--- src/rtl/data_mem_arbiter.sv ---
// Two-requester arbiter/sequencer for the single-port data memory, with timeout-to-error.
// Define DATA_MEM_ARB_ROUND_ROBIN_EN for round-robin tie-break; default is fixed priority to requester 0.
module data_mem_arbiter #(
    parameter int XLEN           = 32,
    parameter int TIMEOUT_CYCLES = 15
) (
    input  logic            i_clk,
    input  logic            i_rst_n,
    input  logic            i_req0,
    input  logic            i_req1,
    input  logic [XLEN-1:0] i_addr0,
    input  logic [XLEN-1:0] i_addr1,
    input  logic [XLEN-1:0] i_wdata0,
    input  logic [XLEN-1:0] i_wdata1,
    input  logic [2:0]      i_funct3_0,
    input  logic [2:0]      i_funct3_1,
    input  logic            i_read_write0,
    input  logic            i_read_write1,
    output logic            or_ack0,
    output logic            or_ack1,
    output logic            or_err0,
    output logic            or_err1,
    output logic [XLEN-1:0] or_rdata0,
    output logic [XLEN-1:0] or_rdata1,
    output logic            or_mem_req,
    output logic [XLEN-1:0] or_mem_addr,
    output logic [XLEN-1:0] or_mem_data,
    output logic [2:0]      or_mem_funct3,
    output logic            or_mem_read_write,
    input  logic            i_mem_ack,
    input  logic [XLEN-1:0] i_mem_data,
    output logic            or_busy
);

    typedef enum logic [1:0] {IDLE, ISSUE, RESP} state_t;

    localparam logic [7:0] CNT_LAST = 8'(TIMEOUT_CYCLES - 1);

    state_t          state, state_next;
    logic            take, done_ok, done_to, cnt_inc;
    logic            pick1, winner;
    logic [7:0]      cnt;
    logic [XLEN-1:0] resp_data;

`ifdef DATA_MEM_ARB_ROUND_ROBIN_EN
    // rr_ptr = 1 means requester 1 is preferred on the next tie.
    logic rr_ptr;
    assign pick1 = i_req1 & (~i_req0 | rr_ptr);

    always_ff @(posedge i_clk or negedge i_rst_n) begin
        if (!i_rst_n)  rr_ptr <= 1'b0;
        else if (take) rr_ptr <= ~pick1;
    end
`else
    assign pick1 = ~i_req0;
`endif

    always_ff @(posedge i_clk or negedge i_rst_n) begin
        if (!i_rst_n) state <= IDLE;
        else          state <= state_next;
    end

    always_comb begin
        state_next = state;
        take       = 1'b0;
        done_ok    = 1'b0;
        done_to    = 1'b0;
        cnt_inc    = 1'b0;
        case (state)
            IDLE: begin
                if (i_req0 || i_req1) begin
                    take       = 1'b1;
                    state_next = ISSUE;
                end
            end
            ISSUE: begin
                // A memory ack on the timeout cycle still counts as a normal completion.
                if (i_mem_ack) begin
                    done_ok    = 1'b1;
                    state_next = RESP;
                end else if (cnt == CNT_LAST) begin
                    done_to    = 1'b1;
                    state_next = RESP;
                end else begin
                    cnt_inc    = 1'b1;
                end
            end
            RESP:    state_next = IDLE;
            default: state_next = IDLE;
        endcase
    end

    assign resp_data = (done_ok && or_mem_read_write) ? i_mem_data : '0;
    assign or_busy   = (state != IDLE);

    always_ff @(posedge i_clk or negedge i_rst_n) begin
        if (!i_rst_n) begin
            or_mem_req        <= 1'b0;
            or_mem_addr       <= '0;
            or_mem_data       <= '0;
            or_mem_funct3     <= '0;
            or_mem_read_write <= 1'b0;
            winner            <= 1'b0;
            cnt               <= '0;
            or_ack0           <= 1'b0;
            or_ack1           <= 1'b0;
            or_err0           <= 1'b0;
            or_err1           <= 1'b0;
            or_rdata0         <= '0;
            or_rdata1         <= '0;
        end else begin
            if (take) begin
                or_mem_req        <= 1'b1;
                or_mem_addr       <= pick1 ? i_addr1       : i_addr0;
                or_mem_data       <= pick1 ? i_wdata1      : i_wdata0;
                or_mem_funct3     <= pick1 ? i_funct3_1    : i_funct3_0;
                or_mem_read_write <= pick1 ? i_read_write1 : i_read_write0;
                winner            <= pick1;
                cnt               <= '0;
            end
            if (cnt_inc) cnt <= cnt + 8'd1;
            if (done_ok || done_to) begin
                or_mem_req <= 1'b0;
                if (winner) begin
                    or_ack1   <= 1'b1;
                    or_err1   <= done_to;
                    or_rdata1 <= resp_data;
                end else begin
                    or_ack0   <= 1'b1;
                    or_err0   <= done_to;
                    or_rdata0 <= resp_data;
                end
            end
            if (state == RESP) begin
                or_ack0 <= 1'b0;
                or_ack1 <= 1'b0;
                or_err0 <= 1'b0;
                or_err1 <= 1'b0;
            end
        end
    end

endmodule
--- config.mk ---
export PLATFORM = asap7
export DESIGN_NAME = data_mem_arbiter
export DESIGN_NICKNAME = d
export VERILOG_FILES = /design/src/rtl/data_mem_arbiter.sv
export SDC_FILE = /design/constraint.sdc
export NUM_CORES = 1
export LEC_CHECK = 0
export ABC_CLOCK_PERIOD_IN_PS = 210
export BUFFER_PORTS_ARGS = -buffer_cell BUFx4_ASAP7_75t_R
export CAP_MARGIN = 25
export CORE_MARGIN = 1
export CORE_UTILIZATION = 50
export CORNER = BC
export CTS_CLUSTER_DIAMETER = 50
export DETAILED_ROUTE_END_ITERATION = 10
export GPL_TIMING_DRIVEN = 0
export PLACE_DENSITY_LB_ADDON = 0.08
export SLEW_MARGIN = 30
export SYNTH_ARGS = -nofsm -noshare
export SYNTH_HDL_FRONTEND = slang
export SYNTH_SLANG_ARGS = --single-unit
--- constraint.sdc ---
# times in ps, capacitances in fF
create_clock -name i_clk -period 210 [get_ports i_clk]
set_input_delay 0 -clock i_clk [delete_from_list [all_inputs] [get_ports i_clk]]
set_output_delay 0 -clock i_clk [all_outputs]
set_load 2 [all_outputs]
==> parameters.txt <==
Parameter                              Value

Finish
  Non-filler instance count after layout    about 1900
  Antenna diodes    0
  Share of cells above drive strength 1    ~58%
  Synthesis-to-layout area growth    84.49%
  Cell area after layout    around 200 µm²
  NumNets Final    just under 2000

Worst setup path
  Crit path DAT    about 260 ps
  Sort of element at the start of the critical path    flip-flop
  Critical Path RT    258 ps
  Source of the worst register-to-register timing path    state[0]
  Register-to-Register Path Depth    8
  Minimum setup slack among reg-to-reg paths    -0.1 ps
  Critical path start-end classification    reg2reg
  Reg2Reg Capture Point    or_mem_data[6]
  Endpoint class of the critical path    flip-flop
  Maximum fanout count along the critical path    10

Synth
  Yosys warning count    1
  Most used DFF post-synth    DFFASRHQNx1_ASAP7_75t_R
  Share of synthesized cell area in full adder, half adder and majority cells    0%
  Most frequent cell after synthesis    INVx1_ASAP7_75t_R
  Yosys reg bits    roughly 150
  Proportion of synthesized flip-flops having asynchronous set or reset    between 90% and 100%
  Synthesized instance count    ~750
  Synth unique cells    23
  Share of the synthesized area in the top cell type    a little over half
  Per-instance average area after synthesis    about 0.14 µm²
  Synthesized cell area    105.5 µm²
  Fraction of synthesized cell area in xor and xnor cells    0%
  Post-synthesis sequential area ratio    between 50% and 60%
  Combinational family with the most area after synthesis    compound AO/OA/AOI/OAI gates
  Top cells by count, synth    INVx1_ASAP7_75t_R, DFFASRHQNx1_ASAP7_75t_R, NAND2x1_ASAP7_75t_R
  Complex-gate fraction of the synthesized area    approximately 25%
  Post-synthesis simple-gate area fraction    8.695%
  Library cell occupying the most area in the post-synthesis netlist    DFFASRHQNx1_ASAP7_75t_R
  Most area-consuming cells after synthesis    DFFASRHQNx1_ASAP7_75t_R, INVx1_ASAP7_75t_R, OA211x2_ASAP7_75t_R

Timing
  Highest achievable clock rate    about 4800 MHz
  Clock Skews    a little under 4 ps
  Post-layout minimum cycle time    about 210 ps
  Setup violators final    1
  Final cycle utilization of the critical path    100.1%
  Pins over their slew limit    0
  Final critical-path setup slack    -0.1068 ps
  Hold_ws    between 2 and 2.5 ps
  Number of hold violations in the final report    0
  Worst Max-Slew Pin Slew    176.8 ps
  Remaining max-slew budget at the tightest pin    between 40% and 50%

Floorplan
  Starting Density    50.93%
  IO Count    a little over 300
  Die area    273.0 µm²
  Placement Rows    53
  Core outline area    just over 200 µm²
  Chip height    between 15 and 20 µm
  Die W    roughly 17 µm

Power
  Power Total    6.598 mW
  Cell leakage power    between 100 and 150 nW
  Power density normalized to cell area    between 30000 and 40000 nW/µm²
  Largest vdd supply drop    11.15 mV

Min path
  Worst Hold Endpoint    or_mem_data[13]
  Worst hold path cell count    7
  Class of the tightest hold or removal check    in2reg
  Launch instance of the worst min-delay path    i_wdata0[13]

Drt
  Total routed wirelength    between 4 and 5 mm
  Detailed Routing Iterations Pass 1    4
  Routed vias    13220
  Routed M3 length    ~2.4 mm
  Number of DRC violations after detailed routing    0
  Sum of M4 wire segment lengths after detailed routing    approximately 770 µm
  Via-to-Cell Ratio    roughly 6.9
  Residual antenna-violating net count after detailed routing    0
  Wire length the detailed router placed on M2    about 1.1 mm
  Routed len/inst    about 2.4 µm
  Detailed router's first-iteration violation count    around 340

Outcome
  Result of the run    complete, but fails checks
  Violations in the final reports    negative setup slack

Clock tree
  Root Buffer Master    BUFx4_ASAP7_75t_R
  CTS Buf Count    17
  TritonCTS clock tree    done
  Number of sinks handled by clock tree synthesis    148
  Clock transition at the registers of the reported paths    ~17 ps
  Number of H-tree levels    4
  Clock Latency Late Sink    approximately 63 ps
  Max clock buf depth    2

Global route
  Total track usage    14.29%
  Via count of the first global-routing pass    roughly 10000
  Wire length of the first global-routing pass    approximately 4.9 mm
  Grt ovf    0
  Largest net degree at the start of global routing    56

Place
  Instance count after placement with tap cells included    ~1300
  RePlAce Congestion    0.5649
  Post-place instance area    147.2 µm²
  Detailed placer's ending HPWL    about 2.1 mm
  Count of input and output buffers    around 310

Job
  Max Cap Violations    0
state kept, by name, indices dropped and copies added (netlist names), 2 cells and up:
name	count
or_mem_data	32
or_mem_addr	32
cnt	8
or_rdata1	32
state	2
or_mem_funct3	3
or_rdata0	32
metrics by stage:
| step | utilization, % | setup WS, ps | setup TNS, ps |
|---|---|---|---|
| after floorplan | - | 22.32 | 0 |
| after global placement | 70.75 | 7.428 | 0 |
| after detailed placement | 71.07 | 6.460 | 0 |
| after CTS | 83.55 | 1.438 | 0 |
| after global routing | 93.96 | -1.975 | -9.121 |
| final | 93.96 | -0.1068 | -0.1068 |
worst max path at each step:
| stage | cells after the start | startpoint | slack (ps) | to |
|---|---|---|---|---|
| 2_1_floorplan | 6 | cnt[0] | 22 | or_rdata1[10] |
| 3_3_place_gp | 7 | state[0] | 7 | or_mem_addr[13] |
| 3_5_place_dp | 6 | cnt[0] | 6 | or_rdata1[8] |
| 4_1_cts | 8 | state[0] | 1 | or_mem_data[9] |
| 5_1_grt | 8 | state[0] | -2 | or_mem_data[27] |
| 6_report | 8 | state[0] | -0.1 | or_mem_data[6] |
critical path, cell delays in order, from the launching register on:
cell and delay [ps]:
DFFASRHQNx1_ASAP7_75t_R 39, BUFx3_ASAP7_75t_R 21, AND2x4_ASAP7_75t_R 19, OA21x2_ASAP7_75t_R 20, BUFx3_ASAP7_75t_R 22, OA211x2_ASAP7_75t_R 29, BUFx2_ASAP7_75t_R 15, AOI21x1_ASAP7_75t_R 9
BUFx2_ASAP7_75t_R 16
cell families (layout without fill, tap and decap cells):
logic type | count (synthesis) | after routing
AOI/OAI and AO/OA | 225 | 225
and+or+nand+nor | 103 | 103
other | 1 | 148
buffers and inverters | 276 | 1184
DFF | 148 | 148
what timing repair did:
action | CTS | global route
endpoints found under the hold margin | 296 | 79
endpoints found under the setup margin | 0 | 44
hold buffers | 271 | 292
setup buffers | 0 | 2
resized for setup | 0 | 3
power breakdown:
group	internal [mW]	switching, mW
clock network	0.537	0.508
registers	1.76	0.356
logic	1.84	1.60
final cells by class:
class | count | area, µm²
Clock buffer | 19 | 3.674
Buffer | 54 | 4.345
Tap cell | 106 | 3.091
Sequential cell | 148 | 56.10
Inverter | 222 | 9.710
Clock inverter | 13 | 2.420
Fill cell | 470 | 12.51
Multi-Input combinational cell | 328 | 35.36
Tie cell | 148 | 6.474
Timing Repair Buffer | 876 | 73.41
cell usage in the layout, fill, tap and decap left out, types with 2 or more instances in the layout:
cell type,netlist,routed
BUFx4_ASAP7_75t_R,0,309
OR3x1_ASAP7_75t_R,2,2
AND4x1_ASAP7_75t_R,4,4
DFFASRHQNx1_ASAP7_75t_R,148,148
AO21x1_ASAP7_75t_R,7,7
CKINVDCx5p33_ASAP7_75t_R,0,2
INVx4_ASAP7_75t_R,0,2
BUFx3_ASAP7_75t_R,6,10
OR4x1_ASAP7_75t_R,3,3
AOI211x1_ASAP7_75t_R,2,2
OA21x2_ASAP7_75t_R,2,2
AND2x2_ASAP7_75t_R,3,2
AND3x1_ASAP7_75t_R,6,6
BUFx2_ASAP7_75t_R,44,606
NAND2x1_ASAP7_75t_R,74,74
INVx5_ASAP7_75t_R,0,4
AO32x1_ASAP7_75t_R,65,65
BUFx10_ASAP7_75t_R,0,16
NOR2x1_ASAP7_75t_R,6,6
INVx3_ASAP7_75t_R,0,2
OR2x2_ASAP7_75t_R,3,3
INVx1_ASAP7_75t_R,222,222
TIEHIx1_ASAP7_75t_R,1,148
BUFx16f_ASAP7_75t_R,0,2
BUFx6f_ASAP7_75t_R,4,4
OA211x2_ASAP7_75t_R,73,73
AOI21x1_ASAP7_75t_R,70,70
OAI21x1_ASAP7_75t_R,6,6
CKINVDCx6p67_ASAP7_75t_R,0,3
layer usage:
| layer | track usage [%] | share of wire, % | vias up |
|---|---|---|---|
| M4 | 7.665 | 17 | 339 |
| M6 | 0 | 0 | 2 |
| M1 | - | - | 4386 |
| M5 | 5.470 | 6.6 | 2 |
| M3 | 29.75 | 52 | 1821 |
| M2 | 27.38 | 24 | 6673 |
| M7 | 0 | 0.065 | - |
No activity file was read; power rests on OpenSTA's default activity.
